--- config.mk ---
export PLATFORM = asap7
export DESIGN_NAME = sseg_mux_hex
export DESIGN_NICKNAME = d
export VERILOG_FILES = /design/src/rtl/sseg_mux_hex.sv
export SDC_FILE = /design/constraint.sdc
export NUM_CORES = 1
export LEC_CHECK = 0
export ABC_AREA = 1
export BUFFER_PORTS_ARGS = -buffer_cell BUFx4_ASAP7_75t_R
export CELL_PAD_IN_SITES_DETAIL_PLACEMENT = 0
export CELL_PAD_IN_SITES_GLOBAL_PLACEMENT = 1
export CORE_MARGIN = 0.75
export CORE_UTILIZATION = 53
export CORNER = TC
export CTS_CLUSTER_SIZE = 20
export DETAILED_ROUTE_END_ITERATION = 10
export PLACE_DENSITY = 0.86
export SYNTH_ARGS = -nofsm -noshare
export SYNTH_HDL_FRONTEND = slang
export SYNTH_SLANG_ARGS = --single-unit
--- constraint.sdc ---
# times in ps, capacitances in fF
create_clock -name clk -period 680 [get_ports clk]
set_input_delay 136 -clock clk [delete_from_list [all_inputs] [get_ports clk]]
set_output_delay 136 -clock clk [all_outputs]
set_load 1 [all_outputs]
--- src/rtl/sseg_mux_hex.sv ---
// Time-multiplexed hex driver for a common-anode seven-segment display.
// Frame-synchronous value latch, per-digit enables and decimal points, leading-zero and ghost blanking.
module sseg_mux_hex #(
  parameter int NUM_DIGITS   = 4,
  parameter int REFRESH_DIV  = 100000,
  parameter int BLANK_CYCLES = 4
) (
  input  logic                    clk,
  input  logic                    reset,
  input  logic [4*NUM_DIGITS-1:0] value,
  input  logic                    load,
  input  logic [NUM_DIGITS-1:0]   dp_in,
  input  logic [NUM_DIGITS-1:0]   digit_en,
  input  logic                    lz_blank,
  output logic [6:0]              seg,
  output logic                    dp,
  output logic [NUM_DIGITS-1:0]   an
);

  localparam int CW = (REFRESH_DIV > 1) ? $clog2(REFRESH_DIV) : 1;
  localparam int IW = (NUM_DIGITS > 1) ? $clog2(NUM_DIGITS) : 1;
  localparam logic [CW-1:0] LAST_CNT  = CW'(REFRESH_DIV - 1);
  localparam logic [IW-1:0] LAST_IDX  = IW'(NUM_DIGITS - 1);
  localparam logic [CW-1:0] BLANK_END = CW'(BLANK_CYCLES);

  logic [CW-1:0]           cnt;
  logic [IW-1:0]           idx;
  logic                    slot_end;
  logic                    frame_end;

  logic [4*NUM_DIGITS-1:0] pend;
  logic [NUM_DIGITS-1:0]   pend_dp;
  logic                    pend_flag;
  logic [4*NUM_DIGITS-1:0] disp;
  logic [NUM_DIGITS-1:0]   disp_dp;

  logic [NUM_DIGITS-1:0]   lead_zero;
  logic                    zero_run;
  logic [3:0]              cur_nib;
  logic                    cur_dp;
  logic                    cur_en;
  logic                    cur_lead_zero;
  logic                    suppress;
  logic                    past_blank;
  logic                    lit;

  logic [6:0]              seg_next;
  logic                    dp_next;
  logic [NUM_DIGITS-1:0]   an_next;

  function automatic logic [6:0] hex_decode(input logic [3:0] nib);
    logic [6:0] s;
    case (nib)
      4'h0: s = 7'h40;
      4'h1: s = 7'h79;
      4'h2: s = 7'h24;
      4'h3: s = 7'h30;
      4'h4: s = 7'h19;
      4'h5: s = 7'h12;
      4'h6: s = 7'h02;
      4'h7: s = 7'h78;
      4'h8: s = 7'h00;
      4'h9: s = 7'h18;
      4'hA: s = 7'h08;
      4'hB: s = 7'h03;
      4'hC: s = 7'h46;
      4'hD: s = 7'h21;
      4'hE: s = 7'h06;
      default: s = 7'h0E;
    endcase
    return s;
  endfunction

  assign slot_end  = (cnt == LAST_CNT);
  assign frame_end = slot_end && (idx == LAST_IDX);

  // Slot timer and digit index
  always_ff @(posedge clk or posedge reset) begin
    if (reset) begin
      cnt <= '0;
      idx <= '0;
    end else if (slot_end) begin
      cnt <= '0;
      idx <= (idx == LAST_IDX) ? '0 : idx + 1'b1;
    end else begin
      cnt <= cnt + 1'b1;
    end
  end

  always_ff @(posedge clk or posedge reset) begin
    if (reset) begin
      pend      <= '0;
      pend_dp   <= '0;
      pend_flag <= 1'b0;
    end else begin
      if (load) begin
        pend    <= value;
        pend_dp <= dp_in;
      end
      if (frame_end)
        pend_flag <= 1'b0;
      else if (load)
        pend_flag <= 1'b1;
    end
  end

  // A load landing on the boundary cycle bypasses the pending register.
  always_ff @(posedge clk or posedge reset) begin
    if (reset) begin
      disp    <= '0;
      disp_dp <= '0;
    end else if (frame_end) begin
      if (load) begin
        disp    <= value;
        disp_dp <= dp_in;
      end else if (pend_flag) begin
        disp    <= pend;
        disp_dp <= pend_dp;
      end
    end
  end

  // lead_zero[i]: every displayed nibble from the top down to i is zero
  always_comb begin
    lead_zero = '0;
    zero_run  = 1'b1;
    for (int i = NUM_DIGITS - 1; i >= 0; i--) begin
      zero_run     = zero_run && (disp[4*i +: 4] == 4'h0);
      lead_zero[i] = zero_run;
    end
  end

  always_comb begin
    cur_nib       = 4'h0;
    cur_dp        = 1'b0;
    cur_en        = 1'b0;
    cur_lead_zero = 1'b0;
    for (int i = 0; i < NUM_DIGITS; i++) begin
      if (idx == IW'(i)) begin
        cur_nib       = disp[4*i +: 4];
        cur_dp        = disp_dp[i];
        cur_en        = digit_en[i];
        cur_lead_zero = lead_zero[i];
      end
    end
  end

  generate
    if (BLANK_CYCLES == 0) begin : g_no_blank
      assign past_blank = 1'b1;
    end else begin : g_blank
      assign past_blank = (cnt >= BLANK_END);
    end
  endgenerate

  assign suppress = lz_blank && (idx != '0) && cur_lead_zero;
  assign lit      = past_blank && cur_en && !suppress;

  always_comb begin
    an_next  = '1;
    seg_next = 7'h7F;
    dp_next  = 1'b1;
    if (lit) begin
      an_next  = ~(NUM_DIGITS'(1) << idx);
      seg_next = hex_decode(cur_nib);
      dp_next  = ~cur_dp;
    end
  end

  always_ff @(posedge clk or posedge reset) begin
    if (reset) begin
      an  <= '1;
      seg <= 7'h7F;
      dp  <= 1'b1;
    end else begin
      an  <= an_next;
      seg <= seg_next;
      dp  <= dp_next;
    end
  end

endmodule

==> results.py, run 1 <==
metrics = {
    "worst_hold_path": {
        "hp-class": "reg2reg",
        "hold_depth": 0,
    },
    "clock_tree": {
        "clk_latency_ps": 62,
        "post-cts-setup-buffers": 0,
        "cts_tree": "built",
        "cts_resized": 0,
        "ctsRootBufferMaster": "BUFx4",
        "cts_inserted_buffers": 9,
        "cts.sinks": 72,
        "clock_path_buffers": 2,
        "hold_buffers": 0,
        "path_clk_slew_ps": 21,
        "htree_levels": 3,
    },
    "setup_path": {
        "r2r_cells": 4,
        "r2r_slack_ps": 254,
        "crit_fanout": 20,
        "timing.rr.end": "disp[6]$_DFFE_PP0P_",
        "critical_path_arrival_ps": 469,
        "crit_path_end_kind": "flop",
        "r2r_start": "idx[1]$_DFFE_PP0P_",
        "worstSetupEndpoint": "disp[6]$_DFFE_PP0P_",
        "path_class": "reg2reg",
        "start_kind": "flop",
        "critPathRequiredTime_ps": 723,
        "setup.worst_path.start": "idx[1]$_DFFE_PP0P_",
    },
    "cells_and_area": {
        "final.fill_count": 675,
        "multi_input_area_sq_um": 29.1,
        "area_delta_synth_final_pct": 12.5,
        "num-nets-final": 552,
        "regArea_sq_um": 27.3,
        "n_antenna_cell": 0,
        "layout-drive-gt1-share": 0.201,
        "mostFrequentLayoutCells": "DFFASRHQNx1 (72), TIEHIx1 (72), NOR2x1 (71), INVx1 (53), BUFx4 (48)",
    },
    "floorplanning": {
        "initial_core_util": 0.537,
        "die_area_sq_um": 154,
        "placement_rows": 40,
        "die_h_microns": 12.4,
        "core_sq_um": 117,
        "die_x_microns": 12.4,
        "num_io_pins": 40,
    },
    "synthesis": {
        "syn_inst": 438,
        "yosysWarnings": 1,
        "synth.top_cells.by_area": "DFFASRHQNx1 (43%), NOR2x1 (9.9%), AOI21x1 (6.7%)",
        "synth_top_area_frac": 0.433,
        "syn_avg_cell_area_sq_um": 0.144,
        "synth_cell_types": 32,
        "synthesis.area_sq_um": 63.0,
        "synth_seq_cells": 72,
        "yosysSeqAreaShare": 0.433,
        "yosysTopAreaCell": "DFFASRHQNx1",
    },
    "timing": {
        "worst_slew_pin_slew_ps": 276,
        "setup_viol_count_final": 0,
        "rsz0062_at_grt": "no",
        "finalHoldViolCount": 0,
        "max_freq_mhz": 2350,
        "setup_tns_ps": 0,
        "final.hold.worst_slack_ps": 59.0,
        "min_period_ps": 426,
        "skew_ps": 3.56,
        "slew_headroom": 0.138,
        "final_max_slew_viol_count": 0,
        "period_share": 0.626,
    },
    "route": {
        "wire_per_inst_microns": 1.50,
        "drc": 0,
        "via_count": 3586,
        "totalWireLength_microns": 910,
        "viasPerCell": 5.90,
        "first_pass_iters": 2,
        "drtAntennaViolNets": 0,
        "drtIter0Drc": 86,
    },
    "pwr": {
        "pwr_density_cell_mw_per_mm2": 2930,
        "p_sw_uw": 55.7,
        "p_comb_frac": 0.100,
        "leakage_nw": 52.7,
        "p_seq_frac": 0.430,
        "pwr-share-clk": 0.470,
        "power.internal_uw": 152,
        "peakVddDrop_v": 0.00144,
        "swShare": 0.269,
    },
    "run": {
        "maxCapViolCount": 0,
    },
    "global_route": {
        "grt_use_m4": 0.0182,
        "gr-max-usage-layer": "M2",
        "grt_pass1_vias": 3455,
        "grtUsagem3": 0.155,
        "grt_usage": 0.0809,
        "gr-total-overflow": 0,
        "grt_max_degree": 44,
        "grt_pass1_wl_microns": 1620,
        "global_route.usage.m2": 0.199,
    },
    "run_status": {
        "run_status": "finished clean",
    },
    "place": {
        "gp_congestion": 0.570,
        "io_buffer_count": 39,
        "dpl.hpwl_microns": 700,
    },
}
-- power by group through the flow --
stage | Clock [mW] | Sequential [mW] | Combinational (mW)
after floorplan | 0 | 0.0918 | 0.0172
after global placement | 0 | 0.0919 | 0.0205
after detailed placement | 0 | 0.0919 | 0.0207
after CTS | 0.0989 | 0.0894 | 0.0207
after global routing | 0.103 | 0.0895 | 0.0221
final | 0.0975 | 0.0893 | 0.0207
-- per-layer routing --
layer  up-vias  routed length (microns)
M1        1452                        -
M2        1983                      390
M3         129                      447
M4          22                       50
M5           0                       22
M6           0                        0
M7           -                        0
-- cell type report --
class / instances / area share
clock buffers: 15 / 0.0284
inverters: 61 / 0.0395
multi-input cells: 267 / 0.411
flip-flops and latches: 72 / 0.385
well taps: 80 / 0.0329
tie cells: 72 / 0.0444
repair buffers: 41 / 0.0586
-- state kept, by name, summed over array words and instances (netlist names) --
register and cells:
disp 16, cnt 17, seg 7, pend_flag 1, an 4, dp 1
pend 16, idx 2, disp_dp 4, pend_dp 4
-- stage by stage --
| step | utilization | area, sq um | setup WS (ps) | cells | power, mW |
|---|---|---|---|---|---|
| 3_3_place_gp | 0.587 | 68.9 | 259 | 593 | 0.112 |
| 2_1_floorplan | - | 66.1 | 250 | 509 | 0.109 |
| 4_1_cts | 0.605 | 70.9 | 254 | 608 | 0.209 |
| 6_report | 0.605 | 70.9 | 254 | 608 | 0.208 |
| 3_5_place_dp | 0.587 | 68.9 | 251 | 593 | 0.113 |
| 5_1_grt | 0.605 | 70.9 | 232 | 608 | 0.215 |
-- Yosys cell counts, drive strengths merged --
cell       count
NOR2          80
DFFASRHQN     72
INV           61
BUF           37
NAND2         37
AOI21         36
AO21          27
NOR3          20
OAI21         12
AND2          10
AND3          10
XOR2           9
NAND3          8
OA21           4
OR3            4
AND4           2
AO22           2
AOI22          2
XNOR2          2
AOI211         1
OR4            1
TIEHI          1
-- cell families (layout without fill, tap and decap cells) --
logic type | count (synthesis) | after routing | synth area share
xor+xnor | 11 | 11 | 0.0282
other cells | 1 | 72 | 0.000694
flops | 72 | 72 | 0.433
buf+inv | 98 | 117 | 0.103
simple gates | 172 | 172 | 0.290
compound gates | 84 | 84 | 0.145
-- critical path, stage by stage (launching register included) --
cell and delay (ps):
DFFASRHQNx1 120, NOR2x2 65, NAND2x1 145, NOR3x1 54, NOR2x2 15
-- worst min-delay path by stage --
| stage | start | endpoint | slack (ps) |
|---|---|---|---|
| 2_1_floorplan | cnt[0]$_DFF_PP0_ | cnt[0]$_DFF_PP0_ | 55 |
| 3_3_place_gp | cnt[0]$_DFF_PP0_ | cnt[0]$_DFF_PP0_ | 56 |
| 3_5_place_dp | cnt[0]$_DFF_PP0_ | cnt[0]$_DFF_PP0_ | 57 |
| 4_1_cts | cnt[0]$_DFF_PP0_ | cnt[0]$_DFF_PP0_ | 59 |
| 5_1_grt | cnt[0]$_DFF_PP0_ | cnt[0]$_DFF_PP0_ | 60 |
| 6_report | cnt[0]$_DFF_PP0_ | cnt[0]$_DFF_PP0_ | 59 |
Power figures use the tool's default switching activity.
==> inputs of run 2 (changes only) <==
--- a/config.mk
+++ b/config.mk
@@ -10,11 +10,11 @@
 export CELL_PAD_IN_SITES_DETAIL_PLACEMENT = 0
 export CELL_PAD_IN_SITES_GLOBAL_PLACEMENT = 1
 export CORE_MARGIN = 0.75
-export CORE_UTILIZATION = 53
+export CORE_UTILIZATION = 49
 export CORNER = TC
 export CTS_CLUSTER_SIZE = 20
 export DETAILED_ROUTE_END_ITERATION = 10
-export PLACE_DENSITY = 0.86
+export PLACE_DENSITY = 0.81
 export SYNTH_ARGS = -nofsm -noshare
 export SYNTH_HDL_FRONTEND = slang
 export SYNTH_SLANG_ARGS = --single-unit
==> constraint.sdc (replaced) <==
# times in ps, capacitances in fF
create_clock -name clk -period 400 [get_ports clk]
set_input_delay 80 -clock clk [delete_from_list [all_inputs] [get_ports clk]]
set_output_delay 80 -clock clk [all_outputs]
set_load 1 [all_outputs]
==> run 2 against run 1 <==
Sequential share of layout area shrank 0.10 points. Global-route usage down 0.28 points. Critical path depth is 4 higher. Setup slack got worse by 190 ps. Via count increased by 1.4%. Core utilization fell by 3.6 points. Maximum frequency rose by 28%. Wire length up 6.2%. Final cell count is 1.6% higher. Count of clock-buffer cells in the layout increased by 1.
==> results.py, run 2 (synthesis gave the netlist of run 1 again) <==
metrics = {
    "clock_tree": {
        "cts_resized": 0,
        "clock_path_buffers": 2,
        "cts_inserted_buffers": 9,
        "clk_latency_ps": 63,
        "cts.sinks": 72,
        "path_clk_slew_ps": 22,
        "cts_tree": "built",
        "post-cts-setup-buffers": 0,
        "ctsRootBufferMaster": "BUFx4",
        "htree_levels": 3,
        "hold_buffers": 0,
    },
    "setup_path": {
        "max_stage_delay_ps": 76,
        "start_kind": "flop",
        "cp_slowest_cell": "DFFASRHQNx1",
        "path_class": "reg2reg",
        "critical_path_arrival_ps": 377,
        "timing.critical_path.mode_cell": "AOI21x1",
        "worst-path-buf-inv": 2,
        "path_cells": "BUFx3, AND2x4, AOI21x1, AOI21x1, XNOR2x2, INVx1, OAI21x1, NAND2x2",
        "crit_fanout": 11,
        "crit_family": "compound AO/OA/AOI/OAI gates",
        "critPathRequiredTime_ps": 445,
        "crit_path_end_kind": "flop",
    },
    "cells_and_area": {
        "area_delta_synth_final_pct": 12.8,
        "largest_register_ffs": 17,
        "top_regs": "cnt (17), disp (16), pend (16)",
        "regMostFlops": "cnt",
        "postLayoutCoreUtil": 0.569,
        "mostFrequentLayoutCells": "DFFASRHQNx1 (72), TIEHIx1 (72), NOR2x1 (71), INVx1 (53), BUFx4 (48)",
        "num-nets-final": 559,
        "final.fill_count": 691,
        "layout-drive-gt1-share": 0.213,
        "n_antenna_cell": 0,
    },
    "global_route": {
        "grt_pass1_vias": 3520,
        "grt_pass1_wl_microns": 1650,
        "grt_usage": 0.0782,
        "gr-total-overflow": 0,
        "grt_max_degree": 42,
    },
    "place": {
        "gp_congestion": 0.538,
        "dpl.hpwl_microns": 737,
        "io_buffer_count": 39,
    },
    "floorplanning": {
        "num_io_pins": 40,
        "initial_core_util": 0.504,
        "die_x_microns": 12.8,
        "die_area_sq_um": 165,
        "die_h_microns": 12.8,
        "placement_rows": 41,
        "core_sq_um": 125,
    },
    "run_status": {
        "run_status": "finished clean",
    },
    "route": {
        "viasPerCell": 5.88,
        "via_count": 3635,
        "first_pass_iters": 2,
        "drc": 0,
        "drtAntennaViolNets": 0,
        "drtIter0Drc": 67,
        "totalWireLength_microns": 966,
        "wire_per_inst_microns": 1.56,
    },
    "timing": {
        "final_max_slew_viol_count": 0,
        "setup_viol_count_final": 0,
        "min_period_ps": 332,
        "setup_tns_ps": 0,
        "rsz0062_at_grt": "no",
        "finalHoldViolCount": 0,
        "max_freq_mhz": 3010,
        "skew_ps": 4.17,
        "slew_headroom": 0.636,
        "worst_slew_pin_slew_ps": 116,
        "period_share": 0.830,
    },
    "run": {
        "maxCapViolCount": 0,
    },
    "pwr": {
        "leakage_nw": 53.0,
        "pwr_density_cell_mw_per_mm2": 4520,
        "peakVddDrop_v": 0.00329,
    },
    "worst_hold_path": {
        "hp-class": "in2async",
    },
}
[run 2: cell count changes in the layout (fill, tap and decap cells not counted), sizes merged]
cell  before  now
BUF       56   64
[run 2: report_power, final]
group	leakage, nW	internal, mW	switching, mW	total (mW)
logic	39.6	0.0144	0.0214	0.0358
registers	11.7	0.149	0.00275	0.152
clock network	1.72	0.0632	0.0699	0.133
[run 2: cell type report]
type	instances	area [sq um]	area share
Tap cell	82	2.39	0.0336
Inverter	61	2.80	0.0394
Timing Repair Buffer	48	4.77	0.0671
Sequential cell	72	27.3	0.384
Clock buffer	16	1.53	0.0215
Multi-Input combinational cell	267	29.1	0.410
Tie cell	72	3.15	0.0443
[run 2: worst paths after layout]
check                                          to               start  slack (ps)  cells past startpoint
max                              seg[3]$_DFF_PP1_  idx[1]$_DFFE_PP0P_          68                      8
min                              cnt[6]$_DFF_PP0_               reset          34                      2
max reg2reg                      seg[3]$_DFF_PP1_  idx[1]$_DFFE_PP0P_          68                      8
min reg2reg                      cnt[0]$_DFF_PP0_    cnt[0]$_DFF_PP0_          60                      0
max in group asynchronous    disp[15]$_DFFE_PP0P_               reset         269                      3
min in group clk           pend_dp[0]$_DFFE_PP0P_            dp_in[0]          47                      2
[run 2: through the flow]
stage | hold slack (ps) | power, mW | instances | setup slack [ps] | instance area (sq um)
2_1_floorplan | 54.9 | 0.185 | 509 | 25.6 | 66.1
3_3_place_gp | 56.2 | 0.192 | 602 | 75.4 | 69.5
5_1_grt | 30.1 | 0.332 | 618 | 57.8 | 71.1
4_1_cts | 32.5 | 0.323 | 618 | 67.4 | 71.1
6_report | 33.8 | 0.321 | 618 | 68.1 | 71.1
3_5_place_dp | 57.0 | 0.192 | 602 | 69.2 | 69.5
[run 2: per-layer routing]
metal	up-vias	routed length, microns	track usage
M7	-	0	0
M6	0	0	0
M5	0	20	0.0265
M4	22	56	0.0208
M3	130	473	0.146
M2	2016	416	0.193
M1	1467	-	-
==> inputs of run 3 (changes only) <==
==> constraint.sdc (replaced) <==
# times in ps, capacitances in fF
create_clock -name clk -period 321 [get_ports clk]
set_input_delay 64.2 -clock clk [delete_from_list [all_inputs] [get_ports clk]]
set_output_delay 64.2 -clock clk [all_outputs]
set_load 1 [all_outputs]
==> run 3 against run 2 <==
Final cell count is 2.8% higher. Clock skew is 0.57 ps higher. Sequential power is 24% higher. Design area is 2.6% higher. Clock power is 26% higher. Count of clock-buffer cells in the layout is 1 lower. Combinational power is 25% higher. Worst hold slack worse by 14 ps. Sequential share of layout area is 0.97 points lower. First-iteration DRC count is 9.0% higher. Via count is 2.8% higher. Critical path type unchanged. Largest cell class unchanged.
==> results.py, run 3 (synthesis gave the netlist of run 1 again) <==
metrics = {
    "global_route": {
        "grtUsagem3": 0.145,
        "gr-max-usage-layer": "M2",
        "grt_usage": 0.0770,
        "grt_max_degree": 35,
        "gr-total-overflow": 0,
        "grt_pass1_wl_microns": 1640,
        "global_route.usage.m2": 0.188,
        "grt_use_m4": 0.0195,
        "grt_pass1_vias": 3551,
    },
    "pwr": {
        "power.internal_uw": 287,
        "p_comb_frac": 0.112,
        "p_seq_frac": 0.471,
        "peakVddDrop_v": 0.00320,
        "pwr_density_cell_mw_per_mm2": 5520,
        "pwr-share-clk": 0.418,
        "p_sw_uw": 115,
        "leakage_nw": 57.4,
        "swShare": 0.286,
    },
    "timing": {
        "setup_tns_ps": 0,
        "period_share": 0.955,
        "max_freq_mhz": 3260,
        "rsz0062_at_grt": "no",
        "setup_viol_count_final": 0,
        "slew_headroom": 0.665,
        "finalHoldViolCount": 0,
        "min_period_ps": 307,
        "final_max_slew_viol_count": 0,
        "worst_slew_pin_slew_ps": 107,
        "skew_ps": 4.74,
    },
    "floorplanning": {
        "die_h_microns": 12.8,
        "num_io_pins": 40,
        "die_x_microns": 12.8,
        "core_sq_um": 125,
        "initial_core_util": 0.504,
        "die_area_sq_um": 165,
        "placement_rows": 41,
    },
    "place": {
        "gp_congestion": 0.564,
        "dpl.hpwl_microns": 740,
        "placed_cells": 618,
        "io_buffer_count": 39,
    },
    "clock_tree": {
        "clock_path_buffers": 2,
        "htree_levels": 3,
        "cts.sinks": 72,
        "ctsRootBufferMaster": "BUFx4",
        "cts_inserted_buffers": 9,
        "path_clk_slew_ps": 22,
        "hold_buffers": 0,
        "clk_latency_ps": 63,
        "cts_tree": "built",
    },
    "cells_and_area": {
        "top_regs": "cnt (17), disp (16), pend (16)",
        "finalNonFillerCells": 635,
        "mostFrequentLayoutCells": "DFFASRHQNx1 (72), TIEHIx1 (72), NOR2x1 (71), INVx1 (53), BUFx4 (48)",
        "regMostFlops": "cnt",
        "n_antenna_cell": 0,
        "num-nets-final": 577,
        "largest_register_ffs": 17,
        "area_delta_synth_final_pct": 15.7,
        "layout-drive-gt1-share": 0.237,
    },
    "route": {
        "drc": 0,
        "drtIter0Drc": 73,
        "totalWireLength_microns": 949,
        "drtAntennaViolNets": 0,
        "via_count": 3738,
        "wire_per_inst_microns": 1.49,
        "viasPerCell": 5.89,
        "first_pass_iters": 2,
    },
    "setup_path": {
        "timing.rr.end": "disp[10]$_DFFE_PP0P_",
        "r2r_slack_ps": 14,
        "path_cells": "NOR2x2, NAND2x2, INVx2, NAND2x2, NOR2x1, NAND2x2, NOR2x2, BUFx3, AOI21x1, NOR2x1",
        "r2r_start": "cnt[0]$_DFF_PP0_",
        "crit_path_end_kind": "flop",
        "cp_slowest_cell": "DFFASRHQNx1",
        "start_kind": "flop",
        "crit_fanout": 7,
        "path_class": "reg2reg",
        "timing.critical_path.mode_cell": "NAND2x2",
        "setup.worst_path.start": "cnt[0]$_DFF_PP0_",
        "critPathRequiredTime_ps": 377,
        "r2r_cells": 10,
        "critical_path_arrival_ps": 362,
        "max_stage_delay_ps": 73,
    },
    "run": {
        "maxCapViolCount": 0,
    },
    "worst_hold_path": {
        "hp-class": "in2async",
    },
    "run_status": {
        "run_status": "finished clean",
    },
}
run 3: cell types whose count changed in the layout (fill, tap and decap cells not counted), sizes merged:
cell  change
BUF      +17
run 3: per-layer routing:
layer / routed length (microns) / up-vias
M1: - / 1503
M2: 400 / 2046
M3: 462 / 164
M4: 62 / 25
M5: 23 / 0
M6: 0 / 0
M7: 0 / -
run 3: timing repair:
action,4_1_cts,5_1_grt
endpoints found under the hold margin,0,0
endpoints found under the setup margin,0,2
resized for setup,0,0
setup buffers,0,2
run 3: worst max-delay path by stage:
stage	to	slack, ps
floorplan	seg[5]$_DFF_PP1_	39
global placement	seg[1]$_DFF_PP1_	17
detailed placement	seg[1]$_DFF_PP1_	11
CTS	seg[2]$_DFF_PP1_	11
global route	disp[10]$_DFFE_PP0P_	6
finish	disp[10]$_DFFE_PP0P_	14
run 3: power by group through the flow:
stage          Sequential (mW)  Clock (mW)  Combinational, mW
2_1_floorplan            0.194           0             0.0365
3_3_place_gp             0.195           0             0.0445
3_5_place_dp             0.195           0             0.0449
4_1_cts                  0.189       0.172             0.0449
5_1_grt                  0.190       0.180             0.0478
6_report                 0.189       0.168             0.0449
run 3: critical path, delay by kind of cell (launching register included):
family / cells / cell delay, ps
DFF: 1 / 73
buffers and inverters: 2 / 48
AOI/OAI and AO/OA: 1 / 15
and+or+nand+nor: 7 / 161
run 3: cell type report:
class | instances | area (sq um)
tie | 72 | 3.15
sequential | 72 | 27.3
tap | 82 | 2.39
timing repair buffer | 66 | 6.58
fill | 666 | 52.0
multi-input combinational | 267 | 29.1
clock buffer | 15 | 1.56
inverter | 61 | 2.80
run 3: through the flow:
stage                     utilization  hold WS, ps  instance area (sq um)  setup WS (ps)  power [mW]
after global placement          0.570         56.1                   71.2           17.3       0.239
after floorplan                     -         54.9                   66.1           39.2       0.231
final                           0.583         19.5                   72.9           14.3       0.402
after CTS                       0.582         18.5                   72.7           10.6       0.406
after global routing            0.583         16.1                   72.9           6.02       0.417
after detailed placement        0.570         56.6                   71.2           11.5       0.239
